==> config.mk <==
export PLATFORM = ihp-sg13g2
export DESIGN_NAME = core_mem_arbiter_flat
export DESIGN_NICKNAME = d
export VERILOG_FILES = /design/src/rtl/riscv_pkg.sv /design/src/rtl/core_mem_arbiter_if.sv /design/src/rtl/core_mem_arbiter_lsu_align.sv /design/src/rtl/core_mem_arbiter.sv /design/src/flat_wrapper.sv
export SDC_FILE = /design/constraint.sdc
export NUM_CORES = 1
export LEC_CHECK = 0
export ABC_AREA = 1
export BUFFER_PORTS_ARGS = -buffer_cell sg13g2_buf_1
export CORE_MARGIN = 20
export CORE_UTILIZATION = 57
export CTS_BUF_LIST = sg13g2_buf_8
export DETAILED_ROUTE_END_ITERATION = 8
export PLACE_DENSITY_LB_ADDON = 0.3
export SYNTH_ARGS = -nofsm -noshare
export SYNTH_HDL_FRONTEND = slang
export SYNTH_SLANG_ARGS = --single-unit
==> constraint.sdc <==
create_clock -name clk -period 6.7 [get_ports clk]
set_input_delay 0 -clock clk [delete_from_list [all_inputs] [get_ports clk]]
set_output_delay 0 -clock clk [all_outputs]
set_load 0.05 [all_outputs]
==> src/rtl/riscv_pkg.sv <==
// Shared RV32I load/store codes, arbiter FSM states and helpers.
// Imported by the memory arbiter and its lane aligner.
package riscv_pkg;

   localparam logic [2:0] LS_B  = 3'b000;
   localparam logic [2:0] LS_H  = 3'b001;
   localparam logic [2:0] LS_W  = 3'b010;
   localparam logic [2:0] LS_BU = 3'b100;
   localparam logic [2:0] LS_HU = 3'b101;

   localparam logic [31:0] NOP = 32'h0000_0013;

   typedef enum logic [1:0] {
      ST_IDLE,
      ST_BUSY,
      ST_RESP
   } arb_state_t;

   function automatic logic ls_legal(
      input logic [2:0] t
   );
      return t inside {LS_B, LS_H, LS_W, LS_BU, LS_HU};
   endfunction

   function automatic logic ls_misaligned(
      input logic [2:0] t,
      input logic [1:0] a
   );
      logic r;
      r = 1'b0;
      if (t == LS_H || t == LS_HU)
         r = a[0];
      else if (t == LS_W)
         r = |a;
      return r;
   endfunction

endpackage

==> src/rtl/core_mem_arbiter_if.sv <==
// Core-side and memory-side bus of the fetch/data memory arbiter.
// master = arbiter, slave = core ports plus memory.
interface core_mem_arbiter_if #(
   parameter int ADDR_W = 32
);
   logic              if_req;
   logic [ADDR_W-1:0] if_addr;
   logic [31:0]       if_rdata;
   logic              if_ack;

   logic              d_req;
   logic              d_we;
   logic [ADDR_W-1:0] d_addr;
   logic [2:0]        d_type;
   logic [31:0]       d_wdata;
   logic [31:0]       d_rdata;
   logic              d_ack;
   logic              d_err;

   logic              mem_req;
   logic              mem_we;
   logic [ADDR_W-1:0] mem_addr;
   logic [3:0]        mem_be;
   logic [31:0]       mem_wdata;
   logic [31:0]       mem_rdata;
   logic              mem_ready;

   modport master (
      input  if_req, if_addr,
      input  d_req, d_we, d_addr,
      input  d_type, d_wdata,
      input  mem_rdata, mem_ready,
      output if_rdata, if_ack,
      output d_rdata, d_ack, d_err,
      output mem_req, mem_we, mem_addr,
      output mem_be, mem_wdata
   );

   modport slave (
      output if_req, if_addr,
      output d_req, d_we, d_addr,
      output d_type, d_wdata,
      output mem_rdata, mem_ready,
      input  if_rdata, if_ack,
      input  d_rdata, d_ack, d_err,
      input  mem_req, mem_we, mem_addr,
      input  mem_be, mem_wdata
   );

endinterface

==> src/rtl/core_mem_arbiter_lsu_align.sv <==
// Byte-enable / store-lane generation and load extraction,
// driven from the latched access type and byte offset.
module lsu_align
   import riscv_pkg::*;
(
   input  logic [2:0]  ls_type,
   input  logic [1:0]  ofs,
   input  logic [31:0] wdata,
   input  logic [31:0] rdata,
   output logic [3:0]  be,
   output logic [31:0] wdata_lane,
   output logic [31:0] rdata_ext
);

   logic        is_b;
   logic        is_h;
   logic        sx;
   logic [31:0] sh;

   assign is_b = (ls_type[1:0] == 2'b00);
   assign is_h = (ls_type[1:0] == 2'b01);
   assign sx   = ~ls_type[2];
   assign sh   = rdata >> {ofs, 3'b000};

   always_comb begin
      be         = 4'b1111;
      wdata_lane = wdata;
      rdata_ext  = rdata;
      unique case (1'b1)
         is_b: begin
            be         = 4'b0001 << ofs;
            wdata_lane = {4{wdata[7:0]}};
            rdata_ext  = {{24{sx & sh[7]}},
                          sh[7:0]};
         end
         is_h: begin
            be         = 4'b0011 << ofs;
            wdata_lane = {2{wdata[15:0]}};
            rdata_ext  = {{16{sx & sh[15]}},
                          sh[15:0]};
         end
         default: ;
      endcase
   end

endmodule

==> src/rtl/core_mem_arbiter.sv <==
// Fetch/load-store arbiter in front of a single-ported memory,
// with per-transaction timeout and load extension.
module core_mem_arbiter
   import riscv_pkg::*;
#(
   parameter int ADDR_W  = 32,
   parameter int TIMEOUT = 255
) (
   input logic               clk,
   input logic               rst,
   core_mem_arbiter_if.master bus
);

   localparam int CW = $clog2(TIMEOUT + 1);
   localparam logic [CW-1:0] TO_LAST =
      CW'(TIMEOUT - 1);

   arb_state_t state_q;
   arb_state_t state_d;

   logic              gnt_d_q;
   logic              last_d_q;
   logic              we_q;
   logic              err_q;
   logic [ADDR_W-1:0] addr_q;
   logic [2:0]        type_q;
   logic [31:0]       wdata_q;
   logic [31:0]       ird_q;
   logic [31:0]       drd_q;
   logic [CW-1:0]     cnt_q;

   logic        take_d;
   logic        take_f;
   logic        bad_d;
   logic        timeout;
   logic        mem_req;
   logic        mem_we;
   logic [3:0]  mem_be;
   logic        if_ack;
   logic        d_ack;
   logic        d_err;
   logic [3:0]  be;
   logic [31:0] wlane;
   logic [31:0] rext;

   // Data wins unless it also won last time and fetch is waiting.
   assign take_d  = bus.d_req &&
                    !(bus.if_req && last_d_q);
   assign take_f  = bus.if_req && !take_d;
   assign bad_d   = !ls_legal(bus.d_type) ||
                    ls_misaligned(bus.d_type,
                                  bus.d_addr[1:0]);
   assign timeout = (cnt_q == TO_LAST);

   lsu_align u_align (
      .ls_type    (type_q),
      .ofs        (addr_q[1:0]),
      .wdata      (wdata_q),
      .rdata      (bus.mem_rdata),
      .be         (be),
      .wdata_lane (wlane),
      .rdata_ext  (rext)
   );

   always_ff @(posedge clk or posedge rst) begin
      if (rst)
         state_q <= ST_IDLE;
      else
         state_q <= state_d;
   end

   always_comb begin
      state_d = state_q;
      mem_req = 1'b0;
      mem_we  = 1'b0;
      mem_be  = 4'b0000;
      if_ack  = 1'b0;
      d_ack   = 1'b0;
      d_err   = 1'b0;
      unique case (state_q)
         ST_IDLE: begin
            if (take_d && bad_d)
               state_d = ST_RESP;
            else if (take_d || take_f)
               state_d = ST_BUSY;
         end
         ST_BUSY: begin
            mem_req = 1'b1;
            mem_we  = we_q;
            mem_be  = be;
            if (bus.mem_ready || timeout)
               state_d = ST_RESP;
         end
         ST_RESP: begin
            d_ack   = gnt_d_q;
            if_ack  = !gnt_d_q;
            d_err   = gnt_d_q && err_q;
            state_d = ST_IDLE;
         end
         default: state_d = ST_IDLE;
      endcase
   end

   always_ff @(posedge clk or posedge rst) begin
      if (rst) begin
         gnt_d_q  <= 1'b0;
         last_d_q <= 1'b0;
         we_q     <= 1'b0;
         err_q    <= 1'b0;
         addr_q   <= '0;
         type_q   <= LS_B;
         wdata_q  <= '0;
         ird_q    <= '0;
         drd_q    <= '0;
         cnt_q    <= '0;
      end else begin
         unique case (state_q)
            ST_IDLE: begin
               if (take_d || take_f) begin
                  gnt_d_q  <= take_d;
                  last_d_q <= take_d;
                  we_q     <= take_d && bus.d_we;
                  addr_q   <= take_d ? bus.d_addr
                                     : bus.if_addr;
                  type_q   <= take_d ? bus.d_type
                                     : LS_W;
                  wdata_q  <= take_d ? bus.d_wdata
                                     : '0;
                  err_q    <= take_d && bad_d;
                  cnt_q    <= '0;
               end
            end
            ST_BUSY: begin
               cnt_q <= cnt_q + 1'b1;
               // Ready on the final cycle still completes cleanly.
               if (bus.mem_ready) begin
                  err_q <= 1'b0;
                  if (gnt_d_q)
                     drd_q <= we_q ? '0 : rext;
                  else
                     ird_q <= bus.mem_rdata;
               end else if (timeout) begin
                  err_q <= 1'b1;
                  if (gnt_d_q)
                     drd_q <= '0;
                  else
                     ird_q <= NOP;
               end
            end
            default: ;
         endcase
      end
   end

   assign bus.mem_req   = mem_req;
   assign bus.mem_we    = mem_we;
   assign bus.mem_be    = mem_be;
   assign bus.mem_addr  = {addr_q[ADDR_W-1:2], 2'b00};
   assign bus.mem_wdata = wlane;
   assign bus.if_ack    = if_ack;
   assign bus.if_rdata  = ird_q;
   assign bus.d_ack     = d_ack;
   assign bus.d_err     = d_err;
   assign bus.d_rdata   = drd_q;

endmodule
==> src/flat_wrapper.sv <==
// flat-port wrapper written by rule: the top's interface ports become plain ports
module core_mem_arbiter_flat import riscv_pkg::*;
#(
   parameter int ADDR_W  = 32,
   parameter int TIMEOUT = 255
)
  (clk, rst, bus_if_req, bus_if_addr, bus_d_req, bus_d_we, bus_d_addr, bus_d_type, bus_d_wdata, bus_mem_rdata, bus_mem_ready, bus_if_rdata, bus_if_ack, bus_d_rdata, bus_d_ack, bus_d_err, bus_mem_req, bus_mem_we, bus_mem_addr, bus_mem_be, bus_mem_wdata);
  core_mem_arbiter_if #(.ADDR_W(ADDR_W)) bus_i ();
  input logic clk;
  input logic rst;
  input wire logic [$bits(bus_i.if_req)-1:0] bus_if_req;
  input wire logic [$bits(bus_i.if_addr)-1:0] bus_if_addr;
  input wire logic [$bits(bus_i.d_req)-1:0] bus_d_req;
  input wire logic [$bits(bus_i.d_we)-1:0] bus_d_we;
  input wire logic [$bits(bus_i.d_addr)-1:0] bus_d_addr;
  input wire logic [$bits(bus_i.d_type)-1:0] bus_d_type;
  input wire logic [$bits(bus_i.d_wdata)-1:0] bus_d_wdata;
  input wire logic [$bits(bus_i.mem_rdata)-1:0] bus_mem_rdata;
  input wire logic [$bits(bus_i.mem_ready)-1:0] bus_mem_ready;
  output wire logic [$bits(bus_i.if_rdata)-1:0] bus_if_rdata;
  output wire logic [$bits(bus_i.if_ack)-1:0] bus_if_ack;
  output wire logic [$bits(bus_i.d_rdata)-1:0] bus_d_rdata;
  output wire logic [$bits(bus_i.d_ack)-1:0] bus_d_ack;
  output wire logic [$bits(bus_i.d_err)-1:0] bus_d_err;
  output wire logic [$bits(bus_i.mem_req)-1:0] bus_mem_req;
  output wire logic [$bits(bus_i.mem_we)-1:0] bus_mem_we;
  output wire logic [$bits(bus_i.mem_addr)-1:0] bus_mem_addr;
  output wire logic [$bits(bus_i.mem_be)-1:0] bus_mem_be;
  output wire logic [$bits(bus_i.mem_wdata)-1:0] bus_mem_wdata;
  assign bus_i.if_req = bus_if_req;
  assign bus_i.if_addr = bus_if_addr;
  assign bus_i.d_req = bus_d_req;
  assign bus_i.d_we = bus_d_we;
  assign bus_i.d_addr = bus_d_addr;
  assign bus_i.d_type = bus_d_type;
  assign bus_i.d_wdata = bus_d_wdata;
  assign bus_i.mem_rdata = bus_mem_rdata;
  assign bus_i.mem_ready = bus_mem_ready;
  assign bus_if_rdata = bus_i.if_rdata;
  assign bus_if_ack = bus_i.if_ack;
  assign bus_d_rdata = bus_i.d_rdata;
  assign bus_d_ack = bus_i.d_ack;
  assign bus_d_err = bus_i.d_err;
  assign bus_mem_req = bus_i.mem_req;
  assign bus_mem_we = bus_i.mem_we;
  assign bus_mem_addr = bus_i.mem_addr;
  assign bus_mem_be = bus_i.mem_be;
  assign bus_mem_wdata = bus_i.mem_wdata;
  core_mem_arbiter #(.ADDR_W(ADDR_W), .TIMEOUT(TIMEOUT)) u_core (.clk(clk), .rst(rst), .bus(bus_i));
endmodule
# Word-level counts from Yosys, hierarchy flattened
# Index checks and enable logic that the tools add are counted.
[op_classes] add_sub_neg=1 multipliers=0 n_div=0 n_lt_le_gt_ge=0 eq_ne=12 shifts=3 muxes=33 bitwise=4 n_reduce_logical=27
[op_table] cell="32-bit two-way mux" n=11
[op_table] cell="32-bit one-hot mux with 2 select lines" n=2
[op_table] cell="32-bit by 5-bit right shift with 16-bit output" n=1
[op_table] cell="8-bit one-hot mux with 2 select lines" n=1
[op_table] cell="1-bit two-way mux" n=10
[op_table] cell="3-bit AND reduction" n=3
[op_table] cell="8-bit by 1-bit adder with 8-bit output (second input constant)" n=1
[op_table] cell="8-bit equality test (second input constant)" n=1
[op_table] cell="8-bit two-way mux" n=1
[op_table] cell="4-bit one-hot mux with 2 select lines" n=1
[op_table] cell="3-bit equality test (second input constant)" n=2
[op_table] cell="1-bit logical AND" n=6
[op_table] cell="2-bit two-way mux" n=3
[op_table] cell="2-bit AND reduction" n=3
[op_table] cell="5-bit nonzero test" n=1
[op_table] cell="2-bit by 1-bit equality test with 1-bit output (second input constant)" n=2
[op_table] cell="1-bit zero test" n=4
[op_table] cell="2-bit zero test" n=2
[op_table] cell="1-bit logical OR" n=4
[op_table] cell="4-bit two-way mux" n=1
[op_table] cell="2-bit by 1-bit != test with 1-bit output (second input constant)" n=2
[op_table] cell="2-bit one-hot mux with 2 select lines" n=1
[op_table] cell="2-bit nonzero test" n=2
[op_table] cell="1-bit by 2-bit left shift with 4-bit output (first input constant)" n=1
[op_table] cell="12 further kinds" n=14
[totals] reg_bits=144 latch_bits=0 ram_bits=0 mem_bits_ro=0 inputBits=137 output_inout_bits=137 wordCells=90 mem_count=0

# Depth between registers and ports, before layout
# Gate-level depths: netlist of the first run.
[depth] depth_word=9 ltp_mapped=11

# By module
# From an unflattened synthesis of the first run, not the netlist that was laid out.
[hier_totals] hier_cells=1052 area_unflattened_um2=14772.9
[by_module_without_submodules] module="core_mem_arbiter" instances=1 cells_each=818 area_per_inst_um2=12590.7 seq_area_each_um2=7054.4
[by_module_without_submodules] module="lsu_align" instances=1 cells_each=234 area_per_inst_um2=2182.2 seq_area_each_um2=0.0

# Worst setup path before layout of the first run
# No wires, ideal clock.
[synth_timing] path_type="flip-flop to flip-flop" startpoint="register u_core.state_q[0]" endpoint="register u_core.drd_q[0] (netlist: u_core.bus.d_rdata[0])" t_arrival_ps=1085 required_time_ps=6582 setup_slack_ps=5497 stages_incl_launch_ff=8 cell_sequence="dfrbpq_1 -> inv_4 -> nor2_2 -> inv_2 -> nor4_2 -> buf_8 -> nand3_1 -> nand2_1"
[synth_between] elab_chain_cells=2
[synth_lines] element="start, declared" line="core_mem_arbiter.sv:18" rtl="arb_state_t state_q;"
[synth_lines] element="start signal, assigned" line="core_mem_arbiter.sv:69" rtl="state_q <= state_d;"
[synth_lines] element="2-bit by 1-bit equality test with 1-bit output" line="core_mem_arbiter.sv:117" rtl="unique case (state_q)"
[synth_lines] element="3-bit AND reduction (no source line)"
[synth_lines] element="end signal, assigned" line="core_mem_arbiter.sv:139" rtl="drd_q <= we_q ? '0 : rext;"
[synth_lines] element="end, declared" line="core_mem_arbiter.sv:29" rtl="logic [31:0] drd_q;"
# Every way passes these cells.
# A chain may end at the register's enable or synchronous reset.

# Final worst setup path of the first run
[layout_timing] startpoint="register u_core.state_q[0]" endpoint="register u_core.wdata_q[10]"
[layout_between] elab_chain_cells=2
[layout_lines] element="2-bit zero test" line="core_mem_arbiter.sv:117"
[layout_lines] element="2-bit AND reduction (no source line)"
[layout_lines] element="end signal, assigned" line="core_mem_arbiter.sv:127" rtl="wdata_q <= take_d ? bus.d_wdata"
[layout_lines] element="end, declared" line="core_mem_arbiter.sv:27" rtl="logic [31:0] wdata_q;"
# Every way passes these cells.

==> impl_metrics.toml, run 1 <==
[synth]
ys_types = 24
ys_warn_count = 1
synthCells = 959
ys_seq_elements = 144
syn_avg_cell_area_um2 = 14.2
ys_seq_area_share_pct = 52.0
syn_area_um2 = 13600

[timing]
finalHoldViolCount = 0
drv_fanout = 1
fin_skew_ns = 0.00729
setup_tns_ns = 0
min_period_over_period_pct = 28.1
final.min_clock_period_ns = 1.89
fmax_ghz = 0.530
worstMarginPinSlew_ns = 0.365
slew_headroom_pct = 85.4
setup_violations = 0
drv_slew = 0
rsz0062_at_grt = "false"

[outcome]
violations = "max-fanout violations"
status = "complete, but fails checks"

[floorplan]
ioPinCount = 274
rows = 40
dieWidth_um = 194
start_util_pct = 58.3
dieArea_um2 = 37800
core_area_um2 = 23300
num_tap_cells = 0
die_y_um = 194

[power_and_ir_drop]
p_leak_uw = 0.442
ir_drop_uv = 3980
p_per_area_nw_per_um2 = 238

[global_routing]
grt_start_max_net_pins = 17
metal3_usage_pct = 19.6
first_global_vias = 8235
overflow = 0
grt_pass1_wl_um = 61400
gr-usage-metal2_pct = 39.4
antenna_found_initial = 0
grtUsagemetal4_pct = 1.78
busiest_layer = "Metal2"
grt.total_usage_pct = 14.6

[cts]
clockBufferDepth = 3
clkSinkCount = 144
cts_tree = "done"
clock-root-buffer = "buf_8"
cts_setup_buffers = 0
path_clk_slew_ns = 0.03
clock_latency_ns = 0.31
cts_made_buffers = 49
htree_levels = 5
cts-resized-gates = 0
hold_buffers = 132

[worst_setup_path]
path_class = "reg2reg"
reg2reg_depth = 10
startpoint_type = "register"
crit_path_max_fanout = 8
arrival_ns = 2.04
ff2ff_setup_slack_ns = 4.81
worstSetupEndpointType = "register"
cp.required_ns = 6.86

[place]
numPortBuffers = 271
place.gp.congestion = 0.625
hpwl_um = 26900
placedCellCount = 1232

[final_layout]
area_growth_pct = 38.5
final_nets = 1552
final_cells = 1429
diodes = 0
drive_gt1_share_pct = 4.13

[worst_hold_path]
hold_path.class = "in2async"

[routing]
drc = 0
drt-wirelength-per-cell_um = 29.2
drt-total-wl_um = 41700
routed_via_density = 6.08
route.vias.total = 8682
ant_nets = 0
initialDrtViolationCount = 813
dr.pass1.iters = 4

[run]
drv_cap = 0
worst max-delay path, stage by stage, from the launching register on:
cell      delay [ns]
dfrbpq_1        0.21
inv_4           0.05
a21oi_2         0.15
nand2_1         0.16
nor2_1          0.25
buf_1           0.23
buf_1           0.17
buf_1           0.15
buf_1           0.19
nand2_1         0.10
o21ai_1         0.07
cell usage in the layout (no fill, tap or decap), drive strengths merged, types with 3 or more instances in the layout:
cell type,instances
a22oi,41
nand2b,16
nor2,20
and2,3
nand2,320
buf,423
dfrbpq,144
inv,110
dlygate4sd3,132
nand3,41
o21ai,108
a21oi,57
nor2b,3
nor3,7
final timing paths:
| kind | start | endpoint |
|---|---|---|
| min in group clk | bus_mem_ready | u_core.state_q[0] |
| max | u_core.state_q[0] | u_core.wdata_q[10] |
| max in group asynchronous | rst | u_core.addr_q[10] |
| min reg2reg | u_core.bus.d_rdata[22] | u_core.bus.d_rdata[22] |
| max reg2reg | u_core.state_q[0] | u_core.wdata_q[10] |
| min | rst | u_core.bus.d_rdata[23] |
metrics by stage:
step	cell area (um^2)	hold WS, ns	setup WS (ns)	utilization (%)	power (uW)
3_5_place_dp	15400	0.164	5.00	66.1	3380
6_report	18800	0.0573	4.81	80.7	4470
4_1_cts	18800	0.0296	4.92	80.7	4400
2_1_floorplan	13600	0.0994	4.04	-	3020
5_1_grt	18800	0.0450	4.69	80.7	4660
3_3_place_gp	15400	0.161	5.08	66.1	3350
flip-flops by register name, indices dropped and copies added, names as in the netlist:
signal               cells
u_core.addr_q           32
u_core.bus.d_rdata      32
u_core.bus.if_rdata     32
u_core.cnt_q             8
u_core.err_q             1
u_core.gnt_d_q           1
u_core.state_q           2
u_core.type_q            3
u_core.wdata_q          32
u_core.we_q              1
cell type report:
cell class,instances,area (um^2)
tie,2,14.5
multi-input combinational,618,5100
clock buffer,49,1160
sequential,144,7050
timing repair buffer,506,4870
inverter,94,523
fill,900,4490
clock inverter,16,87.1
report_power, final:
| part | switching [uW] | internal [uW] |
|---|---|---|
| Combinational | 1260 | 542 |
| Clock | 288 | 542 |
| Sequential | 150 | 1690 |
| Total | 1700 | 2780 |
synth_stat cells:
cell      number  area share [%]
nand2_1      319              17
dfrbpq_1     144              52
o21ai_1      108             7.2
inv_1         90             3.6
buf_1         70             3.7
a21oi_1       56             3.7
a22oi_1       41             3.3
nand3_1       41             2.7
buf_2         22             1.5
nor2_1        17            0.91
nand2b_1      16             1.1
nor3_1         7            0.47
buf_4          6            0.64
buf_8          4            0.70
and2_1         3            0.20
inv_2          3            0.16
nor2_2         3            0.24
nor2b_1        3            0.20
a21o_1         1           0.094
a21oi_2        1            0.11
inv_4          1           0.080
nand2_2        1           0.080
nor4_2         1            0.16
tielo          1           0.053
kinds of logic (layout without fill, tap and decap cells):
| group | count (synthesis) | count (layout) | synth area share (%) |
|---|---|---|---|
| AO/OA/AOI/OAI | 207 | 207 | 14.4 |
| buffers and inverters | 196 | 665 | 10.4 |
| flip-flops | 144 | 144 | 52.0 |
| other | 1 | 2 | 0.0535 |
| AND/OR/NAND/NOR | 411 | 411 | 23.1 |
metal layers:
metal   routed length [um]  vias up  share of wire (%)
Metal3               16300      516                 39
Metal1                   -     4076                  -
Metal5                  24        -              0.058
Metal2               21600     4087                 52
Metal4                3750        3                9.0
No activity file was read; power rests on OpenSTA's default activity.
==> run 2, diff against run 1 <==
--- a/config.mk
+++ b/config.mk
@@ -8,7 +8,7 @@
 export ABC_AREA = 1
 export BUFFER_PORTS_ARGS = -buffer_cell sg13g2_buf_1
 export CORE_MARGIN = 20
-export CORE_UTILIZATION = 57
+export CORE_UTILIZATION = 53
 export CTS_BUF_LIST = sg13g2_buf_8
 export DETAILED_ROUTE_END_ITERATION = 8
 export PLACE_DENSITY_LB_ADDON = 0.3
==> constraint.sdc (replaced) <==
create_clock -name clk -period 1.9 [get_ports clk]
set_input_delay 0 -clock clk [delete_from_list [all_inputs] [get_ports clk]]
set_output_delay 0 -clock clk [all_outputs]
set_load 0.05 [all_outputs]
==> run 2 against run 1 <==
Global-route usage fell by 0.26 points. Register-to-register slack worse by 4.7 ns. Via count rose by 0.70%. Utilization is 3.9 points lower. Critical path depth fell by 1. Sequential share of layout area shrank 0.42 points. The flow still finishes with violations (max-fanout violations). Flip-flop and latch count unchanged. Combinational power grew to 3.6 times the previous value. Final area grew 1.1%. Non-clock buffer count rose by 16. Maximum frequency increased by 5.2%. Critical path type unchanged.
==> impl_metrics.toml, run 2 (synthesis gave the netlist of run 1 again) <==
[power_and_ir_drop]
p_per_area_nw_per_um2 = 837
power_uw = 15900
p_seq_share_pct = 40.9
p_leak_uw = 0.525
power_frac_comb_pct = 40.4
sw_frac_of_total_pct = 38.2
p_int_uw = 9830
switchingPower_uw = 6090
power.share.clock_pct = 18.7
ir_drop_uv = 16800

[cts]
cts_setup_buffers = 0
clock-root-buffer = "buf_8"
path_clk_slew_ns = 0.03
cts_tree = "done"
clock_latency_ns = 0.31
clkSinkCount = 144
cts_made_buffers = 49
htree_levels = 5
clockBufferDepth = 3

[routing]
drt-wirelength-per-cell_um = 30.0
drt-total-wl_um = 43400
top_layer = "Metal5"
ant_nets = 0
route.metal3.wl_um = 17300
route.vias.total = 8743
initialDrtViolationCount = 725
dr.pass1.iters = 5
wl_metal4_um = 4320
routed_via_density = 6.05
drc = 0
metal2_length_um = 21700

[global_routing]
grt.total_usage_pct = 14.3
antenna_found_initial = 0
overflow = 0
first_global_vias = 8335
grt_start_max_net_pins = 17
grt_pass1_wl_um = 63700

[place]
place.gp.congestion = 0.634
hpwl_um = 27300
place_ws_ns = 0.431
numPortBuffers = 271
placedCellCount = 1242

[timing]
slew_headroom_pct = 84.5
fmax_ghz = 0.558
drv_fanout = 1
finalHoldViolCount = 0
min_period_over_period_pct = 94.4
drv_slew = 0
rsz0062_at_grt = "false"
worstMarginPinSlew_ns = 0.388
fin_skew_ns = 0.00902
setup_tns_ns = 0
setup_violations = 0
layout_setup_ws_ns = 0.107
hold_slack_ns = 0.0674
final.min_clock_period_ns = 1.79

[floorplan]
dieArea_um2 = 40000
rows = 41
dieWidth_um = 200
die_y_um = 200
core_area_um2 = 24800
num_tap_cells = 0
ioPinCount = 274
start_util_pct = 54.8

[outcome]
violations = "max-fanout violations"
status = "complete, but fails checks"

[worst_setup_path]
startpoint_type = "register"
arrival_ns = 1.98
crit_path_max_fanout = 8
ff2ff_setup_slack_ns = 0.11
path_class = "reg2reg"
worstSetupEndpointType = "register"
cp.required_ns = 2.08

[final_layout]
drive_gt1_share_pct = 4.98
final_common_cell = "buf_1"
final_cells = 1445
final_nets = 1568
final_cell_mix = "buf_1, nand2_1, dfrbpq_1"
diodes = 0
area_growth_pct = 40.1

[run]
drv_cap = 0

[worst_hold_path]
hold_path.class = "in2reg"
[run 2: what timing repair did]
item | in CTS | in global routing
hold buffers | 138 | 0
endpoints found under the hold margin | 109 | 0
endpoints found under the setup margin | 0 | 5
gates resized for setup | 0 | 2
[run 2: area by class of cell]
cell class,count,area (um^2)
inverters,94,524
multi-input cells,618,5100
tie cells,2,14.5
repair buffers,522,5080
clock buffers,49,1160
clock inverters,16,87.1
fillers,982,5760
flip-flops and latches,144,7050
[run 2: critical path, cell delays in order, from the launching register on]
cell and delay [ns]:
dfrbpq_1 0.21, inv_4 0.05, a21oi_2 0.14, nand2_2 0.16, buf_1 0.18, buf_2 0.14
buf_1 0.14, a21oi_1 0.14, a22oi_1 0.09, dlygate4sd3_1 0.41
[run 2: per-layer routing]
| metal | track usage (%) | up-vias |
|---|---|---|
| Metal1 | - | 4115 |
| Metal2 | 38.3 | 4060 |
| Metal3 | 19.4 | 561 |
| Metal4 | 2.10 | 7 |
| Metal5 | 0 | - |
[run 2: path summary, 6_finish.rpt]
path                                   startpoint                     end  cells past startpoint
max                             u_core.state_q[0]       u_core.addr_q[11]                      9
min                                     bus_d_req         u_core.cnt_q[0]                      4
max reg2reg                     u_core.state_q[0]       u_core.addr_q[11]                      9
min reg2reg                u_core.bus.if_rdata[7]  u_core.bus.if_rdata[7]                      2
max in group asynchronous                     rst        u_core.addr_q[8]                      6
min in group asynchronous                     rst       u_core.wdata_q[8]                      3
[run 2: metrics by stage]
stage                     util [%]  area [um^2]
final                         76.8        19000
after global routing          76.8        19000
after CTS                     76.7        19000
after detailed placement      62.6        15500
after global placement        62.6        15500
after floorplan                  -        13600
[run 2: power by group through the flow]
stage	Combinational, uW	Sequential [uW]	Clock [uW]
after floorplan	3310	7310	0
after global placement	5440	6460	0
after detailed placement	5510	6470	0
after CTS	6190	6450	2930
after global routing	6880	6600	3120
final	6430	6510	2970
==> run 3, diff against run 2 <==
--- a/config.mk
+++ b/config.mk
@@ -8,7 +8,7 @@
 export ABC_AREA = 1
 export BUFFER_PORTS_ARGS = -buffer_cell sg13g2_buf_1
 export CORE_MARGIN = 20
-export CORE_UTILIZATION = 53
+export CORE_UTILIZATION = 30
 export CTS_BUF_LIST = sg13g2_buf_8
 export DETAILED_ROUTE_END_ITERATION = 8
 export PLACE_DENSITY_LB_ADDON = 0.3
==> constraint.sdc (replaced) <==
create_clock -name clk -period 2.2 [get_ports clk]
set_input_delay 0 -clock clk [delete_from_list [all_inputs] [get_ports clk]]
set_output_delay 0 -clock clk [all_outputs]
set_load 0.05 [all_outputs]
==> run 3 against run 2 <==
The flow still finishes with violations (max-fanout violations). Final cell count down 0.55%. Non-clock buffer count down 8. Maximum frequency down 2.0%. Critical path depth unchanged. Sequential power down 14%. Count of clock-buffer cells in the layout unchanged. Critical endpoint is now u_core.addr_q[27].
==> impl_metrics.toml, run 3 (synthesis gave the netlist of run 1 again) <==
[final_layout]
fillers = 2741
diodes = 0
final_cells = 1437
final_nets = 1560
final_common_cell = "buf_1"
drive_gt1_share_pct = 4.66
final_cell_mix = "buf_1, nand2_1, dfrbpq_1"
area_growth_pct = 39.2

[cts]
hold_buffers = 134
clockBufferDepth = 3
clock_latency_ns = 0.30
path_clk_slew_ns = 0.03
cts_made_buffers = 49
clkSinkCount = 144
cts_tree = "done"
cts-resized-gates = 0
htree_levels = 5
cts_setup_buffers = 0
clock-root-buffer = "buf_8"

[outcome]
status = "complete, but fails checks"
violations = "max-fanout violations"

[routing]
ant_nets = 0
initialDrtViolationCount = 467
dr.pass1.iters = 4
drt-wirelength-per-cell_um = 27.6
drt-total-wl_um = 39600
routed_via_density = 5.49
route.vias.total = 7892
drc = 0

[worst_setup_path]
startpoint_type = "register"
crit_path_max_fanout = 8
cp.required_ns = 2.38
critPathTopFamily = "buffers and inverters"
cp_slowest_cell = "dlygate4sd3_1"
path_cells = "nand2_1 -> and2_1 -> inv_1 -> buf_1 -> buf_1 -> buf_1 -> a21oi_1 -> a22oi_1 -> dlygate4sd3_1"
cpMostUsedCell = "buf_1"
arrival_ns = 2.01
worstSetupEndpointType = "register"
path_class = "reg2reg"
cp.buffers_inverters = 5
cp_slowest_stage_delay_ns = 0.39

[floorplan]
die_y_um = 253
start_util_pct = 30.8
dieWidth_um = 253
dieArea_um2 = 63900
num_tap_cells = 0
core_area_um2 = 44100
ioPinCount = 274
rows = 55

[timing]
slew_headroom_pct = 80.8
final.min_clock_period_ns = 1.83
min_period_over_period_pct = 83.1
drv_fanout = 1
rsz0062_at_grt = "false"
fmax_ghz = 0.547
worstMarginPinSlew_ns = 0.481
setup_tns_ns = 0
setup_violations = 0
fin_skew_ns = 0.00532
drv_slew = 0
finalHoldViolCount = 0

[place]
hpwl_um = 30200
placedCellCount = 1238
numPortBuffers = 271
place.gp.congestion = 0.586

[power_and_ir_drop]
p_per_area_nw_per_um2 = 716
ir_drop_uv = 13000
p_leak_uw = 1.69

[global_routing]
grt_start_max_net_pins = 17
busiest_layer = "Metal2"
first_global_vias = 8143
metal3_usage_pct = 13.3
antenna_found_initial = 0
grt.total_usage_pct = 8.15
grt_pass1_wl_um = 59500
overflow = 0
grtUsagemetal4_pct = 0.162
gr-usage-metal2_pct = 19.8

[worst_hold_path]
hold_path.class = "in2reg"

[run]
drv_cap = 0
-- run 3: cell count changes in the layout (fill, tap and decap cells not counted) --
cell / before / now
dlygate4sd3_1: 138 / 134
buf_4: 3 / 0
buf_2: 8 / 7
nand2_1: 318 / 319
nand2_2: 2 / 1
-- run 3: per-stage QoR --
stage,utilization [%],hold slack [ns],setup slack (ns),instance area [um^2],total power (uW)
6_report,42.8,0.0231,0.371,18900,13500
2_1_floorplan,-,0.0994,0.738,13600,9170
5_1_grt,42.8,0.0293,0.164,18900,14200
3_5_place_dp,35.1,0.167,0.681,15500,10400
3_3_place_gp,35.1,0.163,0.707,15500,10400
4_1_cts,42.8,0.0166,0.370,18900,13600
-- run 3: worst register-to-register path, stage by stage (launching register included) --
cell and delay, ns:
dfrbpq_1 0.21, nand2_1 0.07, and2_1 0.10, inv_1 0.12, buf_1 0.20, buf_1 0.22
buf_1 0.21, a21oi_1 0.11, a22oi_1 0.09, dlygate4sd3_1 0.39
-- run 3: power breakdown --
part	switching [uW]	internal, uW
Combinational	3710	1680
Clock	894	1650
Sequential	440	5150
Total	5040	8480
-- run 3: worst paths after layout --
| path | slack [ns] | depth (start not counted) | from | to |
|---|---|---|---|---|
| max | 0.37 | 9 | u_core.gnt_d_q | u_core.addr_q[27] |
| min | 0.02 | 3 | bus_mem_ready | u_core.bus.if_rdata[16] |
| max reg2reg | 0.37 | 9 | u_core.gnt_d_q | u_core.addr_q[27] |
| min reg2reg | 0.29 | 2 | u_core.bus.if_rdata[19] | u_core.bus.if_rdata[19] |
| max in group asynchronous | 1.16 | 6 | rst | u_core.wdata_q[26] |
| min in group asynchronous | 0.35 | 3 | rst | u_core.bus.d_rdata[7] |
-- run 3: cell type report --
class	instances	area [um^2]	share of cell area (%)
clock inverter	16	87.1	0.461
clock buffer	49	1160	6.12
tie	2	14.5	0.0768
sequential	144	7050	37.3
timing repair buffer	514	4960	26.2
multi-input combinational	618	5100	27.0
inverter	94	524	2.78
-- run 3: layer usage --
metal | up-vias | wire length, um | part of all wire [%]
Metal5 | - | 0 | 0
Metal4 | 0 | 1150 | 2.9
Metal3 | 168 | 18200 | 46
Metal2 | 3639 | 20300 | 51
Metal1 | 4085 | - | -
